`src/rtl/mem_port_arbiter_if.sv`:
```
// Bundle of requester (IF, LS) and memory-side handshake signals around mem_port_arbiter.
// slave: the arbiter's view; master: the pipeline/memory environment driving it.
interface mem_port_arbiter_if #(
   parameter int unsigned ADDR_W = 64,
   parameter int unsigned DATA_W = 64,
   parameter int unsigned MASK_W = 8
);
   logic              if_req_valid;
   logic              if_req_ready;
   logic [ADDR_W-1:0] if_req_addr;
   logic              if_resp_valid;
   logic [DATA_W-1:0] if_resp_rdata;

   logic              ls_req_valid;
   logic              ls_req_ready;
   logic [ADDR_W-1:0] ls_req_addr;
   logic              ls_req_wen;
   logic [DATA_W-1:0] ls_req_wdata;
   logic [MASK_W-1:0] ls_req_wmask;
   logic              ls_resp_valid;
   logic [DATA_W-1:0] ls_resp_rdata;

   logic              mem_req_valid;
   logic              mem_req_ready;
   logic [ADDR_W-1:0] mem_req_addr;
   logic              mem_req_wen;
   logic [DATA_W-1:0] mem_req_wdata;
   logic [MASK_W-1:0] mem_req_wmask;
   logic              mem_resp_valid;
   logic [DATA_W-1:0] mem_resp_rdata;

   modport slave (
      input  if_req_valid, if_req_addr,
      output if_req_ready, if_resp_valid, if_resp_rdata,
      input  ls_req_valid, ls_req_addr, ls_req_wen, ls_req_wdata, ls_req_wmask,
      output ls_req_ready, ls_resp_valid, ls_resp_rdata,
      output mem_req_valid, mem_req_addr, mem_req_wen, mem_req_wdata, mem_req_wmask,
      input  mem_req_ready, mem_resp_valid, mem_resp_rdata
   );

   modport master (
      output if_req_valid, if_req_addr,
      input  if_req_ready, if_resp_valid, if_resp_rdata,
      output ls_req_valid, ls_req_addr, ls_req_wen, ls_req_wdata, ls_req_wmask,
      input  ls_req_ready, ls_resp_valid, ls_resp_rdata,
      input  mem_req_valid, mem_req_addr, mem_req_wen, mem_req_wdata, mem_req_wmask,
      output mem_req_ready, mem_resp_valid, mem_resp_rdata
   );
endinterface

```
`src/rtl/mem_port_arbiter.sv`:
```
// Round-robin arbiter sharing one memory port between instruction fetch and load/store.
// One transaction in flight: IDLE (arbitrate) -> ISSUE (hold request) -> WAIT (route response).
module mem_port_arbiter #(
   parameter int unsigned ADDR_W = 64,
   parameter int unsigned DATA_W = 64,
   parameter int unsigned MASK_W = 8
) (
   input  logic                clk,
   input  logic                rst,
   mem_port_arbiter_if.slave   bus
);

   typedef enum logic [1:0] {IDLE, ISSUE, WAIT} state_t;
   typedef enum logic {REQ_IF, REQ_LS} req_t;

   state_t            state;
   req_t              owner;
   req_t              last_grant;
   logic [ADDR_W-1:0] addr_q;
   logic              wen_q;
   logic [DATA_W-1:0] wdata_q;
   logic [MASK_W-1:0] wmask_q;

   logic grant_if;
   logic grant_ls;
   logic accept_if;
   logic accept_ls;
   logic resp_fire;

   // On contention, the requester not served last wins
   always_comb begin
      grant_if  = 1'b0;
      grant_ls  = 1'b0;
      if (bus.if_req_valid && bus.ls_req_valid) begin
         grant_ls = (last_grant == REQ_IF);
         grant_if = (last_grant == REQ_LS);
      end else begin
         grant_if = bus.if_req_valid;
         grant_ls = bus.ls_req_valid;
      end
      accept_if = rst && (state == IDLE) && grant_if;
      accept_ls = rst && (state == IDLE) && grant_ls;
      resp_fire = rst && (state == WAIT) && bus.mem_resp_valid;
   end

   // Readies and responses are combinational and masked while reset is asserted
   always_comb begin
      bus.if_req_ready  = accept_if;
      bus.ls_req_ready  = accept_ls;
      bus.if_resp_valid = resp_fire && (owner == REQ_IF);
      bus.ls_resp_valid = resp_fire && (owner == REQ_LS);
      bus.if_resp_rdata = bus.if_resp_valid ? bus.mem_resp_rdata : DATA_W'(0);
      bus.ls_resp_rdata = bus.ls_resp_valid ? bus.mem_resp_rdata : DATA_W'(0);
      bus.mem_req_valid = (state == ISSUE);
      bus.mem_req_addr  = addr_q;
      bus.mem_req_wen   = wen_q;
      bus.mem_req_wdata = wdata_q;
      bus.mem_req_wmask = wmask_q;
   end

   always_ff @(posedge clk) begin
      if (!rst) begin
         state      <= IDLE;
         owner      <= REQ_IF;
         last_grant <= REQ_IF;
         addr_q     <= ADDR_W'(0);
         wen_q      <= 1'b0;
         wdata_q    <= DATA_W'(0);
         wmask_q    <= MASK_W'(0);
      end else begin
         case (state)
            IDLE: begin
               if (accept_ls) begin
                  owner      <= REQ_LS;
                  last_grant <= REQ_LS;
                  addr_q     <= bus.ls_req_addr;
                  wen_q      <= bus.ls_req_wen;
                  wdata_q    <= bus.ls_req_wdata;
                  wmask_q    <= bus.ls_req_wen ? bus.ls_req_wmask : MASK_W'(0);
                  state      <= ISSUE;
               end else if (accept_if) begin
                  owner      <= REQ_IF;
                  last_grant <= REQ_IF;
                  addr_q     <= bus.if_req_addr;
                  wen_q      <= 1'b0;
                  wdata_q    <= DATA_W'(0);
                  wmask_q    <= MASK_W'(0);
                  state      <= ISSUE;
               end
            end
            ISSUE: begin
               if (bus.mem_req_ready) state <= WAIT;
            end
            WAIT: begin
               if (bus.mem_resp_valid) state <= IDLE;
            end
            default: state <= IDLE;
         endcase
      end
   end

endmodule

```
`src/flat_wrapper.sv`:
```
// flat-port wrapper written by rule: the top's interface ports become plain ports
module mem_port_arbiter_flat 
#(
   parameter int unsigned ADDR_W = 64,
   parameter int unsigned DATA_W = 64,
   parameter int unsigned MASK_W = 8
)
  (clk, rst, bus_if_req_valid, bus_if_req_addr, bus_if_req_ready, bus_if_resp_valid, bus_if_resp_rdata, bus_ls_req_valid, bus_ls_req_addr, bus_ls_req_wen, bus_ls_req_wdata, bus_ls_req_wmask, bus_ls_req_ready, bus_ls_resp_valid, bus_ls_resp_rdata, bus_mem_req_valid, bus_mem_req_addr, bus_mem_req_wen, bus_mem_req_wdata, bus_mem_req_wmask, bus_mem_req_ready, bus_mem_resp_valid, bus_mem_resp_rdata);
  mem_port_arbiter_if #(.ADDR_W(ADDR_W), .DATA_W(DATA_W), .MASK_W(MASK_W)) bus_i ();
  input  logic clk;
  input  logic rst;
  input wire logic [$bits(bus_i.if_req_valid)-1:0] bus_if_req_valid;
  input wire logic [$bits(bus_i.if_req_addr)-1:0] bus_if_req_addr;
  output wire logic [$bits(bus_i.if_req_ready)-1:0] bus_if_req_ready;
  output wire logic [$bits(bus_i.if_resp_valid)-1:0] bus_if_resp_valid;
  output wire logic [$bits(bus_i.if_resp_rdata)-1:0] bus_if_resp_rdata;
  input wire logic [$bits(bus_i.ls_req_valid)-1:0] bus_ls_req_valid;
  input wire logic [$bits(bus_i.ls_req_addr)-1:0] bus_ls_req_addr;
  input wire logic [$bits(bus_i.ls_req_wen)-1:0] bus_ls_req_wen;
  input wire logic [$bits(bus_i.ls_req_wdata)-1:0] bus_ls_req_wdata;
  input wire logic [$bits(bus_i.ls_req_wmask)-1:0] bus_ls_req_wmask;
  output wire logic [$bits(bus_i.ls_req_ready)-1:0] bus_ls_req_ready;
  output wire logic [$bits(bus_i.ls_resp_valid)-1:0] bus_ls_resp_valid;
  output wire logic [$bits(bus_i.ls_resp_rdata)-1:0] bus_ls_resp_rdata;
  output wire logic [$bits(bus_i.mem_req_valid)-1:0] bus_mem_req_valid;
  output wire logic [$bits(bus_i.mem_req_addr)-1:0] bus_mem_req_addr;
  output wire logic [$bits(bus_i.mem_req_wen)-1:0] bus_mem_req_wen;
  output wire logic [$bits(bus_i.mem_req_wdata)-1:0] bus_mem_req_wdata;
  output wire logic [$bits(bus_i.mem_req_wmask)-1:0] bus_mem_req_wmask;
  input wire logic [$bits(bus_i.mem_req_ready)-1:0] bus_mem_req_ready;
  input wire logic [$bits(bus_i.mem_resp_valid)-1:0] bus_mem_resp_valid;
  input wire logic [$bits(bus_i.mem_resp_rdata)-1:0] bus_mem_resp_rdata;
  assign bus_i.if_req_valid = bus_if_req_valid;
  assign bus_i.if_req_addr = bus_if_req_addr;
  assign bus_if_req_ready = bus_i.if_req_ready;
  assign bus_if_resp_valid = bus_i.if_resp_valid;
  assign bus_if_resp_rdata = bus_i.if_resp_rdata;
  assign bus_i.ls_req_valid = bus_ls_req_valid;
  assign bus_i.ls_req_addr = bus_ls_req_addr;
  assign bus_i.ls_req_wen = bus_ls_req_wen;
  assign bus_i.ls_req_wdata = bus_ls_req_wdata;
  assign bus_i.ls_req_wmask = bus_ls_req_wmask;
  assign bus_ls_req_ready = bus_i.ls_req_ready;
  assign bus_ls_resp_valid = bus_i.ls_resp_valid;
  assign bus_ls_resp_rdata = bus_i.ls_resp_rdata;
  assign bus_mem_req_valid = bus_i.mem_req_valid;
  assign bus_mem_req_addr = bus_i.mem_req_addr;
  assign bus_mem_req_wen = bus_i.mem_req_wen;
  assign bus_mem_req_wdata = bus_i.mem_req_wdata;
  assign bus_mem_req_wmask = bus_i.mem_req_wmask;
  assign bus_i.mem_req_ready = bus_mem_req_ready;
  assign bus_i.mem_resp_valid = bus_mem_resp_valid;
  assign bus_i.mem_resp_rdata = bus_mem_resp_rdata;
  mem_port_arbiter #(.ADDR_W(ADDR_W), .DATA_W(DATA_W), .MASK_W(MASK_W)) u_core (.clk(clk), .rst(rst), .bus(bus_i));
endmodule
```
`config.mk`:
```
export PLATFORM = asap7
export DESIGN_NAME = mem_port_arbiter_flat
export DESIGN_NICKNAME = d
export VERILOG_FILES = /design/src/rtl/mem_port_arbiter_if.sv /design/src/rtl/mem_port_arbiter.sv /design/src/flat_wrapper.sv
export SDC_FILE = /design/constraint.sdc
export NUM_CORES = 1
export LEC_CHECK = 0
export ABC_AREA = 1
export BUFFER_PORTS_ARGS = -buffer_cell BUFx2_ASAP7_75t_R
export CORE_UTILIZATION = 40
export CORNER = TC
export DETAILED_ROUTE_END_ITERATION = 12
export PLACE_DENSITY = 0.71
export SLEW_MARGIN = 30
export SYNTH_ARGS = -nofsm -noshare
export SYNTH_HDL_FRONTEND = slang
export SYNTH_SLANG_ARGS = --single-unit
```
`constraint.sdc`:
```
# times in ps, capacitances in fF
create_clock -name clk -period 270 [get_ports clk]
set_clock_uncertainty 15 [all_clocks]
set_input_delay 13.5 -clock clk [delete_from_list [all_inputs] [get_ports clk]]
set_output_delay 13.5 -clock clk [all_outputs]
set_load 1 [all_outputs]
```
==> Yosys cells after proc, flatten, opt, wreduce, memory -nomap -nowiden <==
Cells that the tools add are included.
{ "op_classes": {"add_sub_neg": 0, "mul": 0, "shift": 0, "eq_ne": 5, "n_reduce_logical": 12, "n_div": 0, "bitwise_logic": 1, "n_mux": 19, "order_cmp": 0} }
{ "op_table": {"columns": ["operator", "n"], "rows": [
  ["64-bit 2-to-1 mux", 6],
  ["8-bit 2-to-1 mux", 3],
  ["1-bit logical AND", 8],
  ["2-bit 2-to-1 mux", 4],
  ["2-bit case mux with 3 select lines", 1],
  ["1-bit 2-to-1 mux", 5],
  ["3-bit != test, second input constant", 1],
  ["3-bit AND reduction", 1],
  ["2-bit by 1-bit == test with 1-bit output, second input constant", 1],
  ["2-bit == test, second input constant", 1],
  ["2-bit zero test", 1],
  ["2-bit by 1-bit != test with 1-bit output, second input constant", 1],
  ["2-bit != test, second input constant", 1],
  ["2-bit AND reduction", 1],
  ["2-bit nonzero test", 1],
  ["1-bit inverter", 1]
]} }
{ "word_totals": {"input_bits": 271, "wordCells": 43, "latch_bits": 0, "rom_bits": 0, "output_inout_bits": 270, "n_memories": 0, "register_bits": 140, "ram_bits": 0} }

==> Longest topological paths before layout <==
Gate-level depths: netlist (run 1).
{ "logic_depth": {"ltp_word": 6, "ltp_mapped": 8, "depth_no_buf": 5} }

==> Least setup slack after synthesis (run 1) <==
No wires, ideal clock.
{ "synth_timing": {"path_kind": "reg-to-reg", "startpoint": "register u_core.owner (netlist name)", "endpoint": "register u_core.addr_q[3] (netlist: u_core.bus.mem_req_addr[3])", "required_ps": 234.6, "arrival_time_ps": 224.4, "path_slack_ps": 10.2, "n_path_buf": 2, "setup_time_ps": 20.4, "path_stages_with_launch": 8, "synth_period_minus_slack_ps": 259.8, "path_cell_list": "DFFHQNx1 -> INVx1 -> AOI21x1 -> BUFx4f -> BUFx3 -> NAND3x1 -> AOI21x1 -> NOR2x1"} }
{ "synth_lines": {"columns": ["item", "line_no", "rtl"], "rows": [
  ["end signal, assigned", "mem_port_arbiter.sv:76", "addr_q <= bus.ls_req_addr;"],
  ["end signal, assigned", "mem_port_arbiter.sv:84", "addr_q <= bus.if_req_addr;"],
  ["end, declared", "mem_port_arbiter.sv:19", "logic [ADDR_W-1:0] addr_q;"]
]} }

==> Worst setup path after layout (run 1) <==
{ "layout_timing": {"startpoint": "register u_core.state[1]", "endpoint": "output bus_if_resp_rdata[25]"} }
{ "layout_between": {"elab_chain_len": 5} }
{ "layout_lines": {"columns": ["item", "line_no", "rtl"], "rows": [
  ["start, declared", "mem_port_arbiter.sv:16", "state_t state;"],
  ["start signal, assigned", "mem_port_arbiter.sv:63", "state <= IDLE;"],
  ["start signal, assigned", "mem_port_arbiter.sv:80", "state <= ISSUE;"],
  ["start signal, assigned", "mem_port_arbiter.sv:88", "state <= ISSUE;"],
  ["2-bit == test", "mem_port_arbiter.sv:43", "resp_fire = rst && (state == WAIT) && bus.mem_resp_valid;"],
  ["1-bit logical AND (2 in a row)", "mem_port_arbiter.sv:43", null],
  ["1-bit logical AND", "mem_port_arbiter.sv:50", "bus.if_resp_valid = resp_fire && (owner == REQ_IF);"],
  ["64-bit 2-to-1 mux", "mem_port_arbiter.sv:52", "bus.if_resp_rdata = bus.if_resp_valid ? bus.mem_resp_rdata : DATA_W'(0);"],
  ["end, declared", "flat_wrapper.sv:16", "output wire logic [$bits(bus_i.if_resp_rdata)-1:0] bus_if_resp_rdata;"]
]} }
Every way passes these cells.

==> results of run 1 <==
==> power by group through the flow <==
stage | sequential, uW | clock (uW) | combinational, uW
global placement | 716 | 0 | 516
global route | 698 | 728 | 905
floorplan | 716 | 0 | 340
finish | 697 | 712 | 882
detailed placement | 716 | 0 | 519
CTS | 696 | 708 | 633
==> kinds of logic (layout without fill, tap and decap cells) <==
family | count (synthesis) | count (layout) | synth area share [%]
buffers and inverters | 362 | 1697 | 14.7
DFF | 140 | 140 | 30.4
AOI/OAI and AO/OA | 274 | 274 | 23.8
and+or+nand+nor | 415 | 415 | 31.1
==> sequential cells by signal, summed over array words and instances, names as in the netlist <==
| name | flops |
|---|---|
| u_core.bus.mem_req_wdata | 64 |
| u_core.state | 2 |
| u_core.bus.mem_req_addr | 64 |
| u_core.bus.mem_req_wen | 1 |
| u_core.bus.mem_req_wmask | 8 |
| u_core.owner | 1 |
==> cell usage in the layout, fill, tap and decap left out, types with 21 or more instances in the layout <==
cell type and count:
NOR2x1_ASAP7_75t_R 65, BUFx6f_ASAP7_75t_R 58, BUFx3_ASAP7_75t_R 31, DFFHQNx1_ASAP7_75t_R 140, BUFx12f_ASAP7_75t_R 30, NAND2x2_ASAP7_75t_R 66
OAI21x1_ASAP7_75t_R 131, NAND2x1_ASAP7_75t_R 73, BUFx2_ASAP7_75t_R 1260, BUFx10_ASAP7_75t_R 21, INVx1_ASAP7_75t_R 272, NAND3x1_ASAP7_75t_R 58
AND2x2_ASAP7_75t_R 110, AOI21x1_ASAP7_75t_R 140
==> final timing paths <==
kind | from | end | slack [ps] | depth (start not counted)
max | u_core.state[1]$_SDFFE_PN0P_ | bus_if_resp_rdata[25] | -83 | 5
min | bus_ls_req_addr[7] | u_core.bus.mem_req_addr[7]$_SDFFE_PN0P_ | 1 | 8
max reg2reg | u_core.state[0]$_SDFFE_PN0P_ | u_core.bus.mem_req_wdata[39]$_SDFFE_PN0P_ | -38 | 12
min reg2reg | u_core.bus.mem_req_addr[18]$_SDFFE_PN0P_ | u_core.bus.mem_req_addr[18]$_SDFFE_PN0P_ | 54 | 3
==> layer usage <==
metal | vias to the layer above | track usage [%] | part of all wire [%]
M1 | 6207 | - | -
M2 | 8660 | 24.5 | 26
M3 | 1554 | 28.8 | 52
M4 | 452 | 5.87 | 12
M5 | 2 | 8.36 | 11
M6 | 2 | 0 | 0
M7 | - | 0 | 0.12
==> final cells by class <==
class / count / area, sq um
repair buffers: 1393 / 115
well taps: 134 / 3.91
flip-flops and latches: 140 / 40.8
multi-input cells: 689 / 80.8
clock inverters: 7 / 0.933
fillers: 1134 / 71.0
inverters: 273 / 12.0
clock buffers: 24 / 5.28
==> critical path: cells and delay by family, from the launching register on <==
kind	cells	cell delay, ps
AND/OR/NAND/NOR	3	116
buffers and inverters	2	52
flip-flops	1	61
==> through the flow <==
stage          TNS (ps)  setup slack [ps]
2_1_floorplan         0              10.2
3_3_place_gp          0              7.39
3_5_place_dp          0              3.86
4_1_cts           -9649             -76.3
5_1_grt          -14916             -89.1
6_report         -12727             -82.7
==> what timing repair did <==
item                                    in CTS  in global routing
pin swaps                                    8                 41
endpoints found under the hold margin      140                139
endpoints found under the setup margin     132                271
setup buffers                                9                 26
hold buffers                               376                375
cloned                                       6                 24
gates resized for setup                     83                209
==> reports/metrics.csv, run 1 <==
metric,value,unit
global_route.usage.total,13.8,%
start_kind,flip-flop,
finalMaxSlewViolations,0,
netlist_top_cells_area,"DFFHQNx1_ASAP7_75t_R 30%, AOI21x1_ASAP7_75t_R 12%, OAI21x1_ASAP7_75t_R 11%, NAND2x1_ASAP7_75t_R 9.1%, INVx1_ASAP7_75t_R 8.9%",
maxcap_viol_count,0,
portBuffers,540,
run_status,"finished, violations left",
clockRootBuffer,BUFx4_ASAP7_75t_R,
tcrit_tclk_final,131,%
power-per-cell-area,8840,mW/mm^2
final_nets,2785,
final_worst_path_period_need,353,ps
comb_power_share,38.5,%
chipHeight,20.3,microns
setup_slack,-82.7,ps
syn_area,134,sq um
vdd_drop_max,5.68,mV
synth.net_count,1462,
postRouteAntennaNets,0,
clk_latency,86,ps
dr.first_iter.drc_count,183,
gpl.final_weighted_congestion,0.605,
die_x,20.3,microns
grt_start_max_net_pins,74,
tritoncts,built,
globalRoute.totalOverflow,0,
crit_path_cells,OR4x1 > NOR2x2 > BUFx6f > AND2x2 > BUFx2,
drive_gt1_share,65.0,%
yosys.cell_types.count,18,
grt_pass1_vias,13600,
grt_setup_unrepaired,yes,
postSynthCellCount,1191,
area_growth_syn_to_layout,93.2,%
design_area,259,sq um
power.clock.fraction,31.1,%
htree_num_levels,4,
synth_area_per_cell,0.113,sq um
timing.critical_path.required,242,ps
holdCritPathClass,in -> reg,
worstSetupEndpointType,primary output,
hold_viol_final,0,
critPathMaxFanout,20,
timing.setup.critical_path_class,reg -> out,
cp_data_arrival_time,324,ps
sequential_power_share,30.4,%
timing.critical_path.slowest_cell_delay,61,ps
synthDominantCellAreaShare,30.4,%
setup_violations,270,
power_switching,742,uW
wl_m2,1.68,mm
ctsLongestPathBuffers,2,
routed-wl-m4,798,microns
core.rowCount,67,
placed_area,176,sq um
hold_slack,1.38,ps
failing_checks,setup timing,
synth-warning-count,1,
switching_share,32.4,%
coreArea,330,sq um
slew-limit-headroom,22.0,%
via_count,16900,
route.final.wire_length,6.55,mm
intPower,1550,uW
timing_limited_maximum_frequency,2840,MHz
cts.reportedPaths.clkPinSlew,16,ps
yosys_most_used_dff,DFFHQNx1_ASAP7_75t_R,
die-area,413,sq um
synth_top_cell_by_area,DFFHQNx1_ASAP7_75t_R,
detail_route.wl_per_cell,2.46,microns
dp_cells,1819,
io_pins,541,
yosys_register_bits,140,
synthTopCellsByCount,"272 x INVx1_ASAP7_75t_R, 140 x AOI21x1_ASAP7_75t_R, 140 x DFFHQNx1_ASAP7_75t_R, 139 x NAND2x1_ASAP7_75t_R, 131 x OAI21x1_ASAP7_75t_R",
tritoncts.num_buffers,17,
synthArstFlopShare,0,%
final_core_util,78.5,%
synthMostInstantiatedCell,INVx1_ASAP7_75t_R,
power.static_leakage,0.267,uW
detail_route.drc_violations,0,
cp_slowest_cell,DFFHQNx1_ASAP7_75t_R,
via_per_inst,6.34,
first_pass_grt_wire_length,7.12,mm
final_cell_count_no_fill,2660,
tightestPinTransition,250,ps
clkSinkCount,140,
floorplan.initialDensity,40.6,%
drt_pre_antenna_iters,4,
power,2290,uW
dpl.hpwl,3.35,mm
seq_area_frac_synth,30.4,%
routed_length_on_m3,3.38,mm
antenna-diode-count,0,
(Power assumes the default switching activity.)
==> run 2: changes to the inputs <==
Settings changed: ABC_AREA 1 to 0, CORE_MARGIN from default to 1.5, PLACE_DENSITY 0.71 to 0.75.
==> run 2 against run 1 <==
  * The run ends with hold timing, setup timing unresolved
  * Design area fell by 14%
  * Setup slack improved by 12 ps
  * Combinational power fell by 26%
  * Synthesized cell count fell by 25%
  * Critical path depth rose by 1
  * Routed wire length fell by 1.5%
  * Die area fell by 9.7%
  * Flip-flop and latch count did not move
  * First-iteration DRC count rose by 18%
  * Sequential share of layout area rose by 2.6 points
  * Critical path type unchanged
  * Largest cell class unchanged
==> reports/metrics.csv, run 2 <==
metric,value,unit,change
routed_length_on_m3,3.18,mm,-5.9%
dpl.hpwl,3.16,mm,-5.8%
design_area,222,sq um,-14%
most_used_cells_in_the_layout_excluding_fill_and_tap_cells,"1069 x BUFx2_ASAP7_75t_R, 163 x AND2x2_ASAP7_75t_R, 141 x INVx1_ASAP7_75t_R",,
postSynthCellCount,897,,-25%
tcrit_tclk_final,126,%,-4.6 points
hold_slack,-0.231,ps,-1.62 ps
tritoncts.num_buffers,17,,unchanged
cts.reportedPaths.clkPinSlew,17,ps,about the same
io_pins,541,,unchanged
synthArstFlopShare,0,%,unchanged
vdd_drop_max,5.92,mV,+4.1%
hold_viol_final,1,,+1
setup_violations,258,,-4.4%
tritoncts,built,,
maxcap_viol_count,0,,unchanged
placed_area,146,sq um,-17%
grt_start_max_net_pins,84,,+14%
routed-wl-m4,928,microns,+16%
detailedPlace.worstSlack,1.85,ps,-2.01 ps
wl_m2,1.68,mm,+0.36%
global_route.usage.total,15.1,%,+1.3 points
power.static_leakage,0.265,uW,-0.93%
yosys_most_used_dff,DFFHQNx1_ASAP7_75t_R,,
holdCritPathClass,in -> reg,,
synthDominantCellAreaShare,38.4,%,+8.0 points
start_kind,flip-flop,,
via_count,15100,,-11%
clk_latency,85,ps,about the same
htree_num_levels,4,,unchanged
synth.net_count,1168,,-20%
core.rowCount,59,,-12%
syn_area,106,sq um,-21%
coreArea,259,sq um,-22%
timing_limited_maximum_frequency,2940,MHz,+3.6%
critPathMaxFanout,11,,-45%
final_nets,2370,,-15%
synthTopCellsByCount,"259 x AND2x2_ASAP7_75t_R, 144 x INVx1_ASAP7_75t_R, 140 x DFFHQNx1_ASAP7_75t_R, 131 x OA21x2_ASAP7_75t_R, 66 x AO21x1_ASAP7_75t_R",,
chipHeight,19.3,microns,-5.0%
synth-warning-count,1,,unchanged
first_pass_grt_wire_length,6.96,mm,-2.2%
tightestPinTransition,237,ps,-12.6 ps
floorplan.initialDensity,41.1,%,+0.44 points
failing_checks,"hold timing, setup timing",,
final_cell_count_no_fill,2230,,-16%
drt_pre_antenna_iters,4,,unchanged
timing.setup.critical_path_class,reg -> out,,
layout.cells.most_common,BUFx2_ASAP7_75t_R,,
grt_pass1_vias,11900,,-13%
run_status,"finished, violations left",,
yosys_register_bits,140,,unchanged
cp_data_arrival_time,312,ps,-12 ps
netlist_top_cells_area,"DFFHQNx1_ASAP7_75t_R 38%, AND2x2_ASAP7_75t_R 21%, OA21x2_ASAP7_75t_R 13%, AO22x1_ASAP7_75t_R 7.9%, INVx1_ASAP7_75t_R 5.9%",,
grt_setup_unrepaired,yes,,
final_worst_path_period_need,340,ps,-12.3 ps
synth_area_per_cell,0.119,sq um,+5.2%
die-area,373,sq um,-9.7%
detail_route.drc_violations,0,,unchanged
timing.critical_path.required,242,ps,about the same
setup_slack,-70.3,ps,+12.3 ps
yosys.cell_types.count,19,,+1
power-per-cell-area,8970,mW/mm^2,+1.5%
seq_area_frac_synth,38.4,%,+8.0 points
worstSetupEndpointType,primary output,,
via_per_inst,6.76,,+6.6%
clockRootBuffer,BUFx4_ASAP7_75t_R,,
portBuffers,540,,unchanged
synth_top_cell_by_area,DFFHQNx1_ASAP7_75t_R,,
ctsLongestPathBuffers,2,,unchanged
route.final.wire_length,6.45,mm,-1.5%
drive_gt1_share,80.9,%,+16 points
die_x,19.3,microns,-5.0%
postRouteAntennaNets,0,,unchanged
area_growth_syn_to_layout,109,%,
finalMaxSlewViolations,0,,unchanged
slew-limit-headroom,25.9,%,+3.9 points
dr.first_iter.drc_count,216,,+18%
globalRoute.totalOverflow,0,,unchanged
gpl.final_weighted_congestion,0.578,,-4.4%
clkSinkCount,140,,unchanged
detail_route.wl_per_cell,2.89,microns,+17%
dp_cells,1509,,-17%
antenna-diode-count,0,,unchanged
synthMostInstantiatedCell,AND2x2_ASAP7_75t_R,,
run 2: layout make-up:
cell class / count / area, sq um
clock buffer: 20 / 4.21
clock inverter: 12 / 1.82
fill: 728 / 37.0
inverter: 145 / 6.47
multi-input combinational: 541 / 59.3
sequential: 140 / 40.8
tap: 118 / 3.44
timing repair buffer: 1254 / 106
run 2: metal layers:
metal	global-route usage [%]	share of wire (%)
M2	27.1	26
M7	0	0.062
M5	8.90	10
M6	0	0
M4	7.90	14
M3	30.2	49
run 2: final timing paths:
check	from	end	slack, ps	depth (start not counted)
worst max-delay path	u_core.state[0]$_SDFFE_PN0P_	bus_if_resp_rdata[60]	-70	6
worst min-delay path	rst	u_core.bus.mem_req_addr[13]$_SDFFE_PN0P_	-0.2	4
worst max register to register	u_core.state[1]$_SDFFE_PN0P_	u_core.bus.mem_req_addr[35]$_SDFFE_PN0P_	-41	9
worst min register to register	u_core.bus.mem_req_wmask[4]$_SDFFE_PN0P_	u_core.bus.mem_req_wmask[4]$_SDFFE_PN0P_	52	2
run 2: timing repair:
item,CTS,global route
resized for setup,322,108
hold buffers,315,312
pin swaps,67,25
setup buffers,12,19
cloned,14,20
endpoints found under the hold margin,140,139
endpoints found under the setup margin,132,261
run 2: cells by family after synthesis:
kind of cell,after synthesis,share of synthesized area [%]
AND/OR/NAND/NOR,267,22.3
buffers and inverters,218,12.1
flip-flops,140,38.4
AO/OA/AOI/OAI,272,27.2
run 2: critical path, cell delays in order, from the launching register on:
cell,delay [ps]
DFFHQNx1_ASAP7_75t_R,57
BUFx3_ASAP7_75t_R,28
AND5x2_ASAP7_75t_R,47
BUFx6f_ASAP7_75t_R,25
BUFx6f_ASAP7_75t_R,23
AND2x2_ASAP7_75t_R,23
BUFx2_ASAP7_75t_R,19
run 2: power by group:
| group | internal, uW | leakage [uW] | switching (uW) |
|---|---|---|---|
| Sequential | 675 | 0.0313 | 16.4 |
| Combinational | 388 | 0.226 | 262 |
| Clock | 353 | 0.00782 | 297 |
run 2: through the flow:
step	power, uW	hold WS, ps	util, %	setup TNS (ps)
after floorplan	950	5.45	-	0
after global placement	1090	22.0	56.5	0
after detailed placement	1090	22.4	56.5	0
after CTS	1810	-45.8	73.8	-6656
after global routing	2020	-1.46	85.7	-11648
final	1990	-0.231	85.7	-10353
==> run 3: changes to the inputs <==
Settings changed: BUFFER_PORTS_ARGS -buffer_cell BUFx2_ASAP7_75t_R to default, DONT_BUFFER_PORTS from default to 1, PLACE_DENSITY 0.75 to default.
==> run 3 against run 2 <==
  * The run still ends with hold timing, setup timing unresolved
  * Maximum frequency grew 3.2%
  * Via count shrank 27%
  * Count of clock-buffer cells in the layout is the same
  * Utilization shrank 19 points
  * Hold slack lost 47 ps
  * Largest power group is now the clock network
==> reports/metrics.csv, run 3 (synthesis results as in run 2) <==
metric,value,unit,change
timing.critical_path.required,320,ps,+79 ps
final_cell_count_no_fill,1547,,-31%
final_nets,1687,,-29%
timing.setup.critical_path_class,in -> reg,,
floorplan.initialDensity,41.1,%,unchanged
ctsLongestPathBuffers,2,,unchanged
grt_pass1_vias,8619,,-27%
tcrit_tclk_final,122,%,-3.9 points
tritoncts,built,,
totalNegativeSetupSlack,-12098,ps,-1745 ps
via_per_inst,7.10,,+5.0%
comb_power_share,27.3,%,-5.3 points
via_count,11000,,-27%
core.rowCount,59,,unchanged
worstSetupEndpointType,flip-flop,,
detail_route.drc_violations,0,,unchanged
run_status,"finished, violations left",,
cp_slowest_cell,NAND3x2_ASAP7_75t_R,,
timing_limited_maximum_frequency,3030,MHz,+3.2%
crit_path_cells,BUFx8 > NAND3x2 > BUFx3 > BUFx6f > AO21x2 > BUFx6f > BUFx12f > AO22x2 > AND2x2,,
htree_num_levels,4,,unchanged
rr_worst_depth,9,,unchanged
slew-limit-headroom,3.11,%,-23 points
maxcap_viol_count,0,,unchanged
detail_route.wl_per_cell,3.14,microns,+8.5%
tritoncts.num_buffers,17,,unchanged
coreArea,259,sq um,unchanged
worstPathBufferInverterCount,5,,+1
power,1890,uW,-4.8%
most_used_cells_in_the_layout_excluding_fill_and_tap_cells,"466 x BUFx2_ASAP7_75t_R, 159 x AND2x2_ASAP7_75t_R, 142 x INVx1_ASAP7_75t_R",,
hold_slack,-47.0,ps,-46.8 ps
layout.cells.most_common,BUFx2_ASAP7_75t_R,,
area_growth_syn_to_layout,61.9,%,
clkSinkCount,140,,unchanged
holdCritPathClass,in -> reg,,
setup_violations,269,,+4.3%
clockRootBuffer,BUFx4_ASAP7_75t_R,,
failing_checks,"hold timing, setup timing",,
intPower,1370,uW,-3.4%
drt_pre_antenna_iters,4,,unchanged
first_pass_grt_wire_length,5.32,mm,-23%
critPathMaxFanout,141,,+130
timing.critical_path.slowest_cell_delay,69,ps,+11 ps
cp_data_arrival_time,380,ps,+68 ps
gpl.final_weighted_congestion,0.549,,-5.1%
dp_cells,964,,-36%
postRouteAntennaNets,0,,unchanged
antenna-diode-count,0,,unchanged
grt_start_max_net_pins,142,,+69%
cp.depth,9,,+3
globalRoute.totalOverflow,0,,unchanged
finalMaxSlewViolations,0,,unchanged
final_worst_path_period_need,330,ps,-10.5 ps
dpl.hpwl,2.80,mm,-11%
cts.reportedPaths.clkPinSlew,20,ps,+3 ps
switching_share,27.8,%,-1.1 points
final_core_util,66.5,%,-19 points
r2r_setup_slack,-31,ps,+10 ps
setup_slack,-59.9,ps,+10.5 ps
io_pins,541,,unchanged
die_x,19.3,microns,unchanged
route.final.wire_length,4.85,mm,-25%
grt_setup_unrepaired,yes,,
tightestPinTransition,310,ps,+73.0 ps
chipHeight,19.3,microns,unchanged
power.clock.fraction,36.4,%,+3.8 points
sequential_power_share,36.3,%,+1.6 points
hold_viol_final,130,,+129
fillCellCount,983,,+35%
drive_gt1_share,73.8,%,-7.1 points
power_switching,526,uW,-8.4%
portBuffers,0,,-100%
vdd_drop_max,4.41,mV,-26%
timing.critical_path.mode_cell,BUFx6f_ASAP7_75t_R,,
global_route.usage.total,11.7,%,-3.3 points
power-per-cell-area,11000,mW/mm^2,+23%
dr.first_iter.drc_count,178,,-18%
start_kind,primary input,,
die-area,373,sq um,unchanged
worst_path_dominant_cell_family,buffers and inverters,,
min_path_cells,3,,-1
power.static_leakage,0.196,uW,-26%
clk_latency,84,ps,-2 ps
==> run 3: power groups by stage <==
stage | sequential (uW) | combinational [uW] | clock [uW]
after floorplan | 707 | 242 | 0
after global placement | 708 | 249 | 0
after detailed placement | 708 | 249 | 0
after CTS | 687 | 326 | 690
after global routing | 688 | 532 | 709
final | 687 | 517 | 690
==> run 3: through the flow <==
step / cell area [sq um] / setup slack (ps)
floorplan: 106 / 15.4
detailed placement: 106 / 8.71
finish: 172 / -59.9
global placement: 106 / 11.6
CTS: 137 / -44.2
global route: 172 / -58.7
==> run 3: tightest hold or removal path, stage by stage <==
cell and delay (ps):
BUFx2_ASAP7_75t_R 15, AO21x1_ASAP7_75t_R 19, OA21x2_ASAP7_75t_R 22
==> run 3: final timing paths <==
kind,from,end
setup reg to reg,u_core.state[0]$_SDFFE_PN0P_,u_core.bus.mem_req_addr[59]$_SDFFE_PN0P_
hold / removal,bus_ls_req_addr[16],u_core.bus.mem_req_addr[16]$_SDFFE_PN0P_
hold reg to reg,u_core.bus.mem_req_wmask[3]$_SDFFE_PN0P_,u_core.bus.mem_req_wmask[3]$_SDFFE_PN0P_
setup / recovery,rst,u_core.bus.mem_req_wdata[37]$_SDFFE_PN0P_
==> run 3: layout make-up <==
| class | count | area [sq um] | area share (%) |
|---|---|---|---|
| Timing Repair Buffer | 570 | 54.6 | 31.7 |
| Sequential cell | 140 | 40.8 | 23.7 |
| Clock buffer | 20 | 4.45 | 2.58 |
| Clock inverter | 12 | 2.43 | 1.41 |
| Multi-Input combinational cell | 542 | 60.0 | 34.9 |
| Tap cell | 118 | 3.44 | 2.00 |
| Inverter | 145 | 6.44 | 3.74 |
==> run 3: metal layers <==
metal / vias up / share of wire (%) / wire length [microns] / track usage (%)
M1: 3893 / - / - / -
M2: 5542 / 27 / 1330 / 20.1
M3: 1185 / 45 / 2190 / 21.8
M4: 348 / 15 / 738 / 7.19
M5: 10 / 12 / 580 / 9.14
M6: 2 / 0.19 / 9 / 0.400
M7: - / 0 / 0 / 0
==> run 3: what timing repair did <==
| item | 4_1_cts | 5_1_grt |
|---|---|---|
| setup buffers | 14 | 16 |
| endpoints found under the hold margin | 140 | 139 |
| setup endpoints to repair | 131 | 268 |
| gates cloned | 17 | 41 |
| hold buffers | 206 | 259 |
| pin swaps | 33 | 99 |
